File: config.mk
export PLATFORM = ihp-sg13g2
export DESIGN_NAME = mem_port_arbiter
export DESIGN_NICKNAME = d
export VERILOG_FILES = /design/src/rtl/mem_arb_pkg.sv /design/src/rtl/mem_port_arbiter.sv
export SDC_FILE = /design/constraint.sdc
export NUM_CORES = 1
export LEC_CHECK = 0
export ABC_AREA = 1
export BUFFER_PORTS_ARGS = -buffer_cell sg13g2_buf_1
export CORE_ASPECT_RATIO = 0.75
export CORE_MARGIN = 24
export CORE_UTILIZATION = 30
export CTS_BUF_LIST = sg13g2_buf_8
export DETAILED_ROUTE_END_ITERATION = 8
export PLACE_DENSITY = 0.8
export SLEW_MARGIN = 0
export SYNTH_ARGS = -nofsm -noshare
export SYNTH_HDL_FRONTEND = slang
export SYNTH_SLANG_ARGS = --single-unit
File: constraint.sdc
create_clock -name i_clk -period 1 [get_ports i_clk]
set_clock_uncertainty 0.15 [all_clocks]
set_input_delay 0.05 -clock i_clk [delete_from_list [all_inputs] [get_ports i_clk]]
set_output_delay 0.05 -clock i_clk [all_outputs]
set_load 0.03 [all_outputs]
File: src/rtl/mem_arb_pkg.sv
// rtl/mem_arb_pkg.sv - shared types and constants for the memory port arbiter
package mem_arb_pkg;

    localparam int LAT_W = 4;

    typedef enum logic {
        ST_IDLE = 1'b0,
        ST_BUSY = 1'b1
    } state_t;

    typedef enum logic {
        OWN_IF = 1'b0,
        OWN_DM = 1'b1
    } owner_t;

endpackage

File: src/rtl/mem_port_arbiter.sv
// rtl/mem_port_arbiter.sv - fetch/data arbiter in front of a single-port fixed-latency memory
module mem_port_arbiter
    import mem_arb_pkg::*;
#(
    parameter int ADDR_W     = 32,
    parameter int DATA_W     = 32,
    parameter int MEM_LAT    = 2,
    parameter int STARVE_MAX = 4
) (
    input  logic              i_clk,
    input  logic              i_rst_n,
    input  logic              i_if_req,
    input  logic [ADDR_W-1:0] i_if_addr,
    output logic              o_if_gnt,
    output logic              o_if_rvalid,
    output logic [DATA_W-1:0] o_if_rdata,
    input  logic              i_dm_req,
    input  logic              i_dm_we,
    input  logic [ADDR_W-1:0] i_dm_addr,
    input  logic [DATA_W-1:0] i_dm_wdata,
    output logic              o_dm_gnt,
    output logic              o_dm_rvalid,
    output logic [DATA_W-1:0] o_dm_rdata,
    output logic              o_mem_en,
    output logic              o_mem_we,
    output logic [ADDR_W-1:0] o_mem_addr,
    output logic [DATA_W-1:0] o_mem_wdata,
    input  logic [DATA_W-1:0] i_mem_rdata,
    output logic              o_busy
);

    localparam logic [LAT_W-1:0] LAT_INIT   = LAT_W'(MEM_LAT);
    localparam logic [LAT_W-1:0] STARVE_LIM = LAT_W'(STARVE_MAX);
    localparam logic [LAT_W-1:0] CNT_ONE    = LAT_W'(1);

    state_t           r_state;
    state_t           w_state_nxt;
    owner_t           r_owner;
    logic [LAT_W-1:0] r_lat_cnt;
    logic [LAT_W-1:0] r_starve_cnt;

    logic w_resp;
    logic w_can_issue;
    logic w_if_win;
    logic w_dm_win;
    logic w_issue;

    // Arbitration: data side wins unless fetch has waited STARVE_MAX data grants
    always_comb begin
        w_resp      = (r_state == ST_BUSY) && (r_lat_cnt == CNT_ONE);
        w_can_issue = i_rst_n && ((r_state == ST_IDLE) || w_resp);
        w_dm_win    = w_can_issue && i_dm_req && (!i_if_req || (r_starve_cnt != STARVE_LIM));
        w_if_win    = w_can_issue && i_if_req && !w_dm_win;
        w_issue     = w_if_win || w_dm_win;
    end

    // State register
    always_ff @(posedge i_clk or negedge i_rst_n) begin
        if (!i_rst_n) begin
            r_state <= ST_IDLE;
        end else begin
            r_state <= w_state_nxt;
        end
    end

    // Next state: an issue always lands in BUSY; the response cycle without a new issue falls back to IDLE
    always_comb begin
        w_state_nxt = r_state;
        if (w_issue) begin
            w_state_nxt = ST_BUSY;
        end else if (w_resp) begin
            w_state_nxt = ST_IDLE;
        end
    end

    // Outputs: grants, memory strobe/mux and owner-steered response pulses
    always_comb begin
        o_if_gnt    = w_if_win;
        o_dm_gnt    = w_dm_win;
        o_mem_en    = w_issue;
        o_mem_we    = w_dm_win && i_dm_we;
        o_mem_addr  = '0;
        o_mem_wdata = '0;
        if (w_dm_win) begin
            o_mem_addr  = i_dm_addr;
            o_mem_wdata = i_dm_wdata;
        end else if (w_if_win) begin
            o_mem_addr  = i_if_addr;
        end
        o_if_rvalid = w_resp && (r_owner == OWN_IF);
        o_dm_rvalid = w_resp && (r_owner == OWN_DM);
        o_if_rdata  = i_rst_n ? i_mem_rdata : '0;
        o_dm_rdata  = i_rst_n ? i_mem_rdata : '0;
        o_busy      = (r_state == ST_BUSY);
    end

    // Owner and latency countdown for the access in flight
    always_ff @(posedge i_clk or negedge i_rst_n) begin
        if (!i_rst_n) begin
            r_owner   <= OWN_IF;
            r_lat_cnt <= '0;
        end else if (w_issue) begin
            r_owner   <= w_dm_win ? OWN_DM : OWN_IF;
            r_lat_cnt <= LAT_INIT;
        end else if (r_state == ST_BUSY) begin
            r_lat_cnt <= r_lat_cnt - CNT_ONE;
        end
    end

    // Starvation guard: counts data grants taken while fetch is waiting
    always_ff @(posedge i_clk or negedge i_rst_n) begin
        if (!i_rst_n) begin
            r_starve_cnt <= '0;
        end else if (!i_if_req || w_if_win) begin
            r_starve_cnt <= '0;
        end else if (w_dm_win && (r_starve_cnt != '1)) begin
            r_starve_cnt <= r_starve_cnt + CNT_ONE;
        end
    end

endmodule

# After elaboration in Yosys (flattened, before gate mapping)
# Index checks and enable logic that the tools add are counted.
# W data, S select, Z words.
[word_totals] memories=0 wordCells=41 inputBits=133 mem_bits_rw=0 reg_bits=10 latchBits=0 rom_bits=0 out_inout_bits=135
[classes] n_shift=0 n_eq_ne=3 n_reduce_logical=19 add_sub_neg=2 n_mux=11 div=0 mul=0 bitwise=2 magnitude_cmp=0
[op_table] operator="$mux W32" count=4
[op_table] operator="$mux W4" count=4
[op_table] operator="$logic_and A1 B1 Y1" count=10
[op_table] operator="$reduce_bool A2 Y1" count=3
[op_table] operator="$add A4 B1 Y4 const B" count=1
[op_table] operator="$eq A4 B1 Y1 const B" count=1
[op_table] operator="$logic_or A1 B1 Y1" count=4
[op_table] operator="$ne A4 B3 Y1 const B" count=1
[op_table] operator="$ne A4 B4 Y1 const B" count=1
[op_table] operator="$sub A4 B1 Y4 const B" count=1
[op_table] operator="$mux W1" count=3
[op_table] operator="$logic_not A1 Y1" count=2
[op_table] operator="$not A1 Y1" count=2

# Logic depth before layout (Yosys ltp)
# Gate-level depths: netlist of the first run.
[depth] ltp_word=10 mapped_depth=9 depth_no_buf=8

# Worst setup path before layout of the first run
# No wires, ideal clock.
[synth_timing] path_kind="reg-to-output" startpoint="register r_state (netlist: o_busy)" endpoint="output o_mem_addr[10]" stages_incl_launch_ff=7 n_path_buf=1 slack_ns=-0.250 required_ns=0.800 arrival_time_ns=1.050 cell_sequence="dfrbpq_1 -> inv_1 -> a21oi_2 -> nor2b_2 -> nand2_2 -> buf_8 -> o21ai_1"
[synth_via] elab_chain_cells=9 elab_cells_between_ends=11 cone_classes="mux (2); bitwise (1); reduce/logical (8)"
[synth_rtl] element="from (decl)" line_no="mem_port_arbiter.sv:36" rtl="state_t r_state;"
[synth_rtl] element="from (signal assigned)" line_no="mem_port_arbiter.sv:62" rtl="r_state <= w_state_nxt;"
[synth_rtl] element="$logic_and A1 B1 Y1 or $not A1 Y1 (tied branches)" line_no="mem_port_arbiter.sv:50, mem_port_arbiter.sv:51"
[synth_rtl] element="$logic_or A1 B1 Y1 (*)" line_no="mem_port_arbiter.sv:51" rtl="w_can_issue = i_rst_n && ((r_state == ST_IDLE) || w_resp);"
[synth_rtl] element="$logic_and A1 B1 Y1 (*)" line_no="mem_port_arbiter.sv:51"
[synth_rtl] element="$logic_and A1 B1 Y1 (2 in series)" line_no="mem_port_arbiter.sv:52" rtl="w_dm_win = w_can_issue && i_dm_req && (!i_if_req || (r_starve_cnt != STARVE_LIM));"
[synth_rtl] element="$logic_not A1 Y1" line_no="mem_port_arbiter.sv:53" rtl="w_if_win = w_can_issue && i_if_req && !w_dm_win;"
[synth_rtl] element="$logic_and A1 B1 Y1" line_no="mem_port_arbiter.sv:53"
[synth_rtl] element="$mux W32" line_no="mem_port_arbiter.sv:87" rtl="end else if (w_if_win) begin"
[synth_rtl] element="$mux W32 (*)" line_no="mem_port_arbiter.sv:84" rtl="if (w_dm_win) begin"
[synth_rtl] element="to (decl)" line_no="mem_port_arbiter.sv:26" rtl="output logic [ADDR_W-1:0] o_mem_addr,"
# Every way passes the cells marked *; elsewhere a longest branch is shown, timed or not.

# Final worst setup path of the first run
[layout_timing] startpoint="register r_lat_cnt[2]" endpoint="output o_mem_addr[23]"
[layout_via] elab_chain_cells=10 elab_cells_between_ends=11 cone_classes="eq/ne (1); mux (2); reduce/logical (8)"
[layout_rtl] element="from (decl)" line_no="mem_port_arbiter.sv:39" rtl="logic [LAT_W-1:0] r_lat_cnt;"
[layout_rtl] element="from (signal assigned)" line_no="mem_port_arbiter.sv:106" rtl="r_lat_cnt <= r_lat_cnt - CNT_ONE;"
[layout_rtl] element="$eq A4 B1 Y1 (*)" line_no="mem_port_arbiter.sv:50" rtl="w_resp = (r_state == ST_BUSY) && (r_lat_cnt == CNT_ONE);"
[layout_rtl] element="$logic_and A1 B1 Y1 (*)" line_no="mem_port_arbiter.sv:50"
[layout_rtl] element="$logic_or A1 B1 Y1 (*)" line_no="mem_port_arbiter.sv:51"
[layout_rtl] element="$logic_and A1 B1 Y1 (*)" line_no="mem_port_arbiter.sv:51"
[layout_rtl] element="$logic_and A1 B1 Y1 (2 in series)" line_no="mem_port_arbiter.sv:52"
[layout_rtl] element="$logic_not A1 Y1" line_no="mem_port_arbiter.sv:53"
[layout_rtl] element="$logic_and A1 B1 Y1" line_no="mem_port_arbiter.sv:53"
[layout_rtl] element="$mux W32" line_no="mem_port_arbiter.sv:87"
[layout_rtl] element="$mux W32 (*)" line_no="mem_port_arbiter.sv:84"
# Marked as above.

==> results of run 1 <==
## per-layer routing
metal   global-route usage (%)  vias up  wire (um)
Metal5                       0        -          0
Metal4                   0.470        0       1060
Metal3                    15.4      116       7450
Metal2                    24.2     1280       9130
Metal1                       -     1485          -
## registers in the layout (all words and copies together), names as in the netlist
register	flops
r_owner	1
o_busy	1
r_starve_cnt	4
r_lat_cnt	4
## final timing paths
path                                 from         endpoint  slack, ps  cells past startpoint
hold / removal                    i_rst_n  r_starve_cnt[3]        150                      3
hold reg to reg              r_lat_cnt[0]     r_lat_cnt[0]        200                      2
setup reg to reg             r_lat_cnt[2]  r_starve_cnt[0]       -340                      9
setup / recovery             r_lat_cnt[2]   o_mem_addr[23]       -400                      9
max in group asynchronous         i_rst_n     r_lat_cnt[3]        240                      4
min in group i_clk         i_dm_wdata[19]  o_mem_wdata[19]        160                      3
## cells in the final DEF (no fill, tap or decap), drive strengths merged, types with 2 or more instances in the layout
| master | Yosys | routed |
|---|---|---|
| inv | 77 | 77 |
| a21oi | 5 | 5 |
| nand4 | 4 | 4 |
| nand3 | 4 | 4 |
| nand2 | 78 | 78 |
| nand2b | 2 | 2 |
| o21ai | 34 | 34 |
| nor2 | 12 | 12 |
| nor2b | 36 | 36 |
| dfrbpq | 10 | 10 |
| buf | 46 | 348 |
## cells by family after synthesis
| group | after synthesis |
|---|---|
| buffers and inverters | 123 |
| AO/OA/AOI/OAI | 39 |
| AND/OR/NAND/NOR | 137 |
| XOR/XNOR | 1 |
| flip-flops | 10 |
## cell type report
type                            instances  area [um^2]  area share [%]
Timing Repair Buffer                  345         3840            58.8
Multi-Input combinational cell        177         1680            25.8
Sequential cell                        10          497            7.62
Inverter                               77          439            6.73
Clock buffer                            3         70.8            1.08
## what timing repair did
action,4_1_cts,5_1_grt
resized for setup,148,72
setup buffers,17,12
pin swaps,3,10
endpoints found under the setup margin,80,136
hold buffers,0,0
## through the flow
| step | cells | cell area (um^2) | hold slack (ps) | utilization (%) |
|---|---|---|---|---|
| global route | 612 | 6530 | 166 | 73.5 |
| CTS | 606 | 5830 | 140 | 65.6 |
| detailed placement | 587 | 5020 | 167 | 56.5 |
| global placement | 587 | 5020 | 160 | 56.5 |
| floorplan | 310 | 3060 | -2.99 | - |
| finish | 612 | 6530 | 153 | 73.5 |
## power groups by stage
stage | clock, mW | combinational (mW) | sequential [mW]
after floorplan | 0 | 1.15 | 0.794
after global placement | 0 | 1.73 | 0.766
after detailed placement | 0 | 1.77 | 0.773
after CTS | 0.321 | 2.14 | 0.772
after global routing | 0.334 | 2.83 | 0.784
final | 0.323 | 2.69 | 0.778
## tightest hold or removal path: stages
cell and delay [ps]:
buf_1 70, buf_1 90, buf_1 100
==> results.yml, run 1 <==
synth:
  yosysWarnings: 1
  synthCells: 310
  synth.avg_cell_area_um2: 9.08
  yosys_register_bits: 10
  synth_mux_area_share_pct: 0
  yosys.area_share.xor_xnor_pct: 0.515
  synthTopCellsByArea: "nand2_1 19%, dfrbpq_1 17%, inv_1 14%, nor2b_1 11%, o21ai_1 11%"
  synth.distinct_cells: 22
  synth-main-ff-cell: "dfrbpq_1"
  ys_seq_area_share_pct: 17.4
  syn_nets: 443
  synth_common_cells: "75 x nand2_1, 74 x inv_1, 35 x buf_1"
  synth_simple_gate_area_share_pct: 39.8
  synth_comb_area_leader: "simple AND/OR/NAND/NOR gates"
  synth_top_area_share_pct: 19.3
  yosysTopAreaCell: "nand2_1"
  synth_compound_area_share_pct: 12.8
  synth_most_common_cell: "nand2_1"
  syn_area_um2: 2820
route:
  drt_iter0_markers: 119
  first_pass_iters: 4
  wl_um: 17600
  vias: 2881
  ant_nets: 0
  detail_route.wl_per_cell_um: 28.8
  viasPerCell: 4.71
  drc: 0
global_route:
  track_usage_pct: 9.75
  grt-ovfl-total: 0
  grt_max_degree: 9
  grt_pass1_vias: 2774
  antenna_found_initial: 0
  grt_pass1_wl_um: 22600
final_layout:
  area_growth_pct: 132
  fillCellCount: 387
  drive_gt1_share_pct: 29.7
  num_antenna_cells: 0
  nets: 747
clocking:
  numCtsBuffers: 3
  cts_tree: "built"
  clk_latency_ps: 120
  clk_pin_slew_worst_paths_ps: 30
  cts_sinks: 10
  cts_root_buf: "buf_8"
  cts_buffer_depth: 2
  htree_levels: 1
floorplanning:
  chipHeight_um: 132
  initial_core_util_pct: 31.7
  core.rowCount: 21
  die_w_um: 160
  ios: 268
  dieArea_um2: 21100
  taps: 0
  core_um2: 8880
worst_setup_path:
  cp.required_ps: 800
  path_max_fanout: 8
  crit_family: "simple AND/OR/NAND/NOR gates"
  path_buf_inv: 3
  worstPathCellList: "nor2_2 > a21oi_2 > nor2b_2 > nand2_2 > inv_4 > buf_8 > nand2_1 > o21ai_1 > buf_2"
  max_stage_delay_ps: 180
  critPathSlowestCell: "dfrbpq_1"
  worst_setup_path_end_kind: "output pin"
  crit_type: "reg2out"
  start_kind: "flip-flop"
  arrival_ps: 1200
timing:
  fin_ws_ps: -397
  rsz0062_at_grt: "yes"
  hold_viol: 0
  drv_slew: 0
  tightest_slew_ps: 243
  period_needed_ps: 1400
  max_freq_ghz: 0.716
  slew-limit-headroom_pct: 90.3
  drv_fanout: 0
  finalSetupViolCount: 80
  period_share_pct: 140
  finalSetupTns_ps: -26470
place:
  place_ws_ps: -261
  hpwlAfterDp_um: 13400
  place_congestion: 0.655
  port_buffers: 267
power:
  power_switching_mw: 1.55
  switching_share_pct: 40.8
  totalPowerFinal_mw: 3.79
  clockPowerShare_pct: 8.5
  worst_ir_drop_vdd_v: 0.00928
  p_int_mw: 2.25
  seqPwrFrac_pct: 20.5
  combPwrFrac_pct: 71.0
  powerDensity_nw_per_um2: 581
  p_leak_nw: 230
hold_path:
  hold_class: "in2async"
outcome:
  status: "finished with violations"
  violations: "negative setup slack"
flow_run:
  maxCapViolations: 0
Note: power is estimated with default switching activity, not from simulation.
==> inputs of run 2 (changes only) <==
--- a/config.mk
+++ b/config.mk
@@ -7,7 +7,7 @@
 export LEC_CHECK = 0
 export ABC_AREA = 1
 export BUFFER_PORTS_ARGS = -buffer_cell sg13g2_buf_1
-export CORE_ASPECT_RATIO = 0.75
+export CORE_ASPECT_RATIO = 0.5
 export CORE_MARGIN = 24
 export CORE_UTILIZATION = 30
 export CTS_BUF_LIST = sg13g2_buf_8
==> run 2 against run 1 <==
Net effect: critical path depth increased by 1; total power decreased by 7.8%; final cell count decreased by 1.1%; critical endpoint is now o_mem_addr[24]; first-iteration DRC count increased by 57%; the flow still finishes with violations (negative setup slack); highest routed layer unchanged; sequential share of layout area increased by 0.52 points; clock power about the same; register-to-register slack improved by 20 ps; largest cell class unchanged.
==> results.yml, run 2 (same netlist as run 1, synthesis figures left out) <==
outcome:
  status: "finished with violations"
  violations: "negative setup slack"
floorplanning:
  core.rowCount: 17
  taps: 0
  chipHeight_um: 117
  die_w_um: 185
  initial_core_util_pct: 32.0
  ios: 268
  core_um2: 8790
  dieArea_um2: 21600
worst_setup_path:
  start_kind: "flip-flop"
  crit_type: "reg2out"
  path_max_fanout: 8
  arrival_ps: 1200
  cp.required_ps: 800
  worst_setup_path_end_kind: "output pin"
route:
  vias: 2744
  detail_route.wl_per_cell_um: 27.1
  viasPerCell: 4.54
  ant_nets: 0
  drt_iter0_markers: 187
  first_pass_iters: 4
  drc: 0
  wl_um: 16400
final_layout:
  num_antenna_cells: 0
  mostFrequentLayoutCell: "buf_1"
  area_growth_pct: 118
  nets: 740
  regArea_um2: 499
  drive_gt1_share_pct: 27.3
  multi_input_area_um2: 1670
  top_regs: "r_lat_cnt x4, r_starve_cnt x4"
  design_area_um2: 6140
  layout_common_cells: "243 x buf_1, 72 x inv_1, 66 x nand2_1, 42 x buf_8, 42 x buf_2"
  fin_util_pct: 69.8
  fillCellCount: 435
timing:
  finalSetupViolCount: 80
  slew-limit-headroom_pct: 93.5
  rsz0062_at_grt: "yes"
  finalSetupTns_ps: -24100
  tightest_slew_ps: 163
  drv_slew: 0
  max_freq_ghz: 0.712
  drv_fanout: 0
  hold_viol: 0
  period_needed_ps: 1400
  fin_ws_ps: -404
  period_share_pct: 140
place:
  dpl-instance-area_um2: 4930
  port_buffers: 267
  place_ws_ps: -313
  hpwlAfterDp_um: 13200
  place_congestion: 0.637
global_route:
  grt_max_degree: 9
  track_usage_pct: 9.23
  grt_pass1_vias: 2640
  grt-ovfl-total: 0
  grt_pass1_wl_um: 21800
  antenna_found_initial: 0
power:
  totalPowerFinal_mw: 3.50
  powerDensity_nw_per_um2: 570
  worst_ir_drop_vdd_v: 0.00627
  p_leak_nw: 234
clocking:
  htree_levels: 1
  cts_tree: "built"
  clk_latency_ps: 120
  cts_sinks: 10
  clk_pin_slew_worst_paths_ps: 20
  cts_root_buf: "buf_8"
  cts_buffer_depth: 2
  numCtsBuffers: 3
  cts_hold_buffers: 0
flow_run:
  maxCapViolations: 0
hold_path:
  hold_class: "in2reg"
==> run 2: cell count changes in the layout (fill, tap and decap cells not counted), sizes merged <==
| cell | delta |
|---|---|
| buf | -7 |
==> run 2: timing repair <==
item	4_1_cts	5_1_grt
setup buffers	23	8
pin swaps	3	13
resized for setup	155	33
gates cloned	0	0
setup endpoints to repair	79	88
==> run 2: final timing paths <==
| path | endpoint | startpoint | cells past startpoint | slack (ps) |
|---|---|---|---|---|
| worst max-delay path | o_mem_addr[24] | r_starve_cnt[3] | 10 | -400 |
| worst min-delay path | r_starve_cnt[3] | i_if_req | 6 | 150 |
| worst max register to register | r_starve_cnt[3] | r_lat_cnt[0] | 11 | -320 |
| worst min register to register | r_owner | r_owner | 2 | 200 |
| max in group asynchronous | r_starve_cnt[3] | i_rst_n | 4 | 180 |
| min in group asynchronous | r_lat_cnt[2] | i_rst_n | 3 | 240 |
==> run 2: cell type report <==
| class | count | share of cell area [%] |
|---|---|---|
| Sequential cell | 10 | 8.13 |
| Inverter | 77 | 7.27 |
| Clock buffer | 3 | 1.15 |
| Multi-Input combinational cell | 177 | 27.2 |
| Timing Repair Buffer | 338 | 56.3 |
==> run 2: where the power goes <==
part / total (mW) / switching (mW) / internal [mW]
clock network: 0.320 / 0.0997 / 0.221
registers: 0.776 / 0.0498 / 0.726
logic: 2.40 / 1.29 / 1.11
==> run 2: critical path, cell delays in order (launching register included) <==
cell,delay [ps]
dfrbpq_1,180
inv_2,30
nand3_1,90
nor2b_2,70
nor2b_2,60
nor2_2,70
nand2_2,70
buf_8,110
buf_8,90
o21ai_1,130
buf_2,160
==> run 2: metrics by stage <==
stage / instances / hold slack [ps]
global placement: 581 / 153
CTS: 604 / 106
floorplan: 310 / -2.99
detailed placement: 582 / 199
finish: 605 / 150
global route: 605 / 169
==> run 2: per-layer routing <==
layer	track usage, %	wire (um)
Metal4	0.247	746
Metal5	0	0
Metal3	11.5	5800
Metal2	26.9	9860
==> inputs of run 3 (changes only) <==
--- a/config.mk
+++ b/config.mk
@@ -13,6 +13,7 @@
 export CTS_BUF_LIST = sg13g2_buf_8
 export DETAILED_ROUTE_END_ITERATION = 8
 export PLACE_DENSITY = 0.8
+export SKIP_LAST_GASP = 1
 export SLEW_MARGIN = 0
 export SYNTH_ARGS = -nofsm -noshare
 export SYNTH_HDL_FRONTEND = slang
==> run 3 against run 2 <==
Net effect: the run still ends with negative setup slack unresolved; first-iteration DRC count rose by 5.9%; sequential power is essentially flat; largest power group unchanged; critical path depth did not move; sequential cell count unchanged.
==> results.yml, run 3 (same netlist as run 1, synthesis figures left out) <==
outcome:
  status: "finished with violations"
  violations: "negative setup slack"
timing:
  max_freq_ghz: 0.724
  tightest_slew_ps: 163
  hold_viol: 0
  hold_slack_ps: 122
  drv_fanout: 0
  period_share_pct: 138
  finalSetupTns_ps: -24810
  rsz0062_at_grt: "yes"
  slew-limit-headroom_pct: 93.5
  drv_slew: 0
  period_needed_ps: 1380
  fin_ws_ps: -381
  finalSetupViolCount: 80
global_route:
  grt_pass1_wl_um: 21800
  antenna_found_initial: 0
  grt_max_degree: 9
  track_usage_pct: 9.23
  grt-ovfl-total: 0
  grt_pass1_vias: 2640
final_layout:
  layoutNonFillerInstCount: 605
  nets: 740
  fin_util_pct: 69.1
  layout_common_cells: "244 x buf_1, 72 x inv_1, 66 x nand2_1, 41 x buf_2, 36 x nor2b_2"
  design_area_um2: 6070
  fillCellCount: 440
  area_growth_pct: 116
  num_antenna_cells: 0
  top_regs: "r_lat_cnt x4, r_starve_cnt x4"
  mostFrequentLayoutCell: "buf_1"
  drive_gt1_share_pct: 27.1
floorplanning:
  core.rowCount: 17
  initial_core_util_pct: 32.0
  dieArea_um2: 21600
  taps: 0
  chipHeight_um: 117
  ios: 268
  core_um2: 8790
  die_w_um: 185
power:
  worst_ir_drop_vdd_v: 0.00739
  totalPowerFinal_mw: 3.47
  p_leak_nw: 234
  powerDensity_nw_per_um2: 572
place:
  port_buffers: 267
  place_congestion: 0.637
  place_ws_ps: -313
  dpl.cell_count: 582
  dpl-instance-area_um2: 4930
  hpwlAfterDp_um: 13200
clocking:
  numCtsBuffers: 3
  cts_sinks: 10
  clk_latency_ps: 120
  htree_levels: 1
  cts_buffer_depth: 2
  cts_tree: "built"
  clk_pin_slew_worst_paths_ps: 20
  cts_root_buf: "buf_8"
worst_setup_path:
  arrival_ps: 1180
  worst_setup_path_end_kind: "output pin"
  r2r_start: "r_lat_cnt[0]"
  r2r_slack_ps: -350
  reg2reg_depth: 11
  crit_type: "reg2out"
  cp.required_ps: 800
  path_max_fanout: 7
  start_kind: "flip-flop"
  r2r-end: "r_starve_cnt[3]"
route:
  viasPerCell: 4.46
  detail_route.wl_per_cell_um: 26.8
  drt_iter0_markers: 198
  wl_um: 16200
  vias: 2696
  drc: 0
  ant_nets: 0
  first_pass_iters: 4
flow_run:
  maxCapViolations: 0
hold_path:
  hold_class: "in2reg"
  hold_end: "r_starve_cnt[3]"
  whs_path_depth: 6
  hp-start: "i_if_req"
[run 3: cell count changes in the layout (fill, tap and decap cells not counted)]
| cell | delta |
|---|---|
| buf_1 | +1 |
| buf_4 | +7 |
| buf_2 | -1 |
| buf_8 | -7 |
[run 3: critical path, stage by stage, from the launching register on]
cell and delay [ps]:
dfrbpq_1 180, inv_2 40, nand3_1 100, nor2b_2 70, nor2b_2 60, nor2_2 70
nand2_2 70, buf_8 110, buf_16 80, o21ai_1 130, buf_2 150
[run 3: final cells by class]
cell class                      instances  area [um^2]  share of cell area, %
Multi-Input combinational cell        177         1670                   27.5
Timing Repair Buffer                  338         3390                   55.8
Clock buffer                            3         70.8                   1.17
Inverter                               77          446                   7.35
Sequential cell                        10          499                   8.22
[run 3: routing by layer]
metal / up-vias / track usage (%) / wire (um)
Metal4: 0 / 0.247 / 535
Metal1: 1472 / - / -
Metal5: - / 0 / 0
Metal3: 75 / 11.5 / 5750
Metal2: 1149 / 26.9 / 9900
[run 3: repair_timing]
item / 4_1_cts / 5_1_grt
setup buffers: 23 / 8
hold buffers: 0 / 0
hold endpoints to repair: 0 / 0
pin swaps: 3 / 14
endpoints found under the setup margin: 79 / 88
gates resized for setup: 154 / 26
[run 3: worst max path at each step]
| stage | from | endpoint | slack, ps | depth (start not counted) |
|---|---|---|---|---|
| final | r_starve_cnt[3] | o_mem_addr[31] | -380 | 10 |
| after global routing | r_starve_cnt[3] | o_mem_addr[31] | -440 | 10 |
| after CTS | r_lat_cnt[0] | o_mem_wdata[18] | -290 | 10 |
| after detailed placement | r_lat_cnt[0] | o_mem_wdata[18] | -310 | 10 |
| after global placement | r_lat_cnt[0] | o_mem_addr[28] | -170 | 10 |
| after floorplan | r_lat_cnt[0] | o_mem_addr[10] | -230 | 7 |
[run 3: report_power, final]
part | switching (mW) | internal (mW) | total (mW)
clock | 0.0996 | 0.221 | 0.320
sequential | 0.0488 | 0.726 | 0.775
combinational | 1.29 | 1.08 | 2.38
total | 1.44 | 2.03 | 3.47
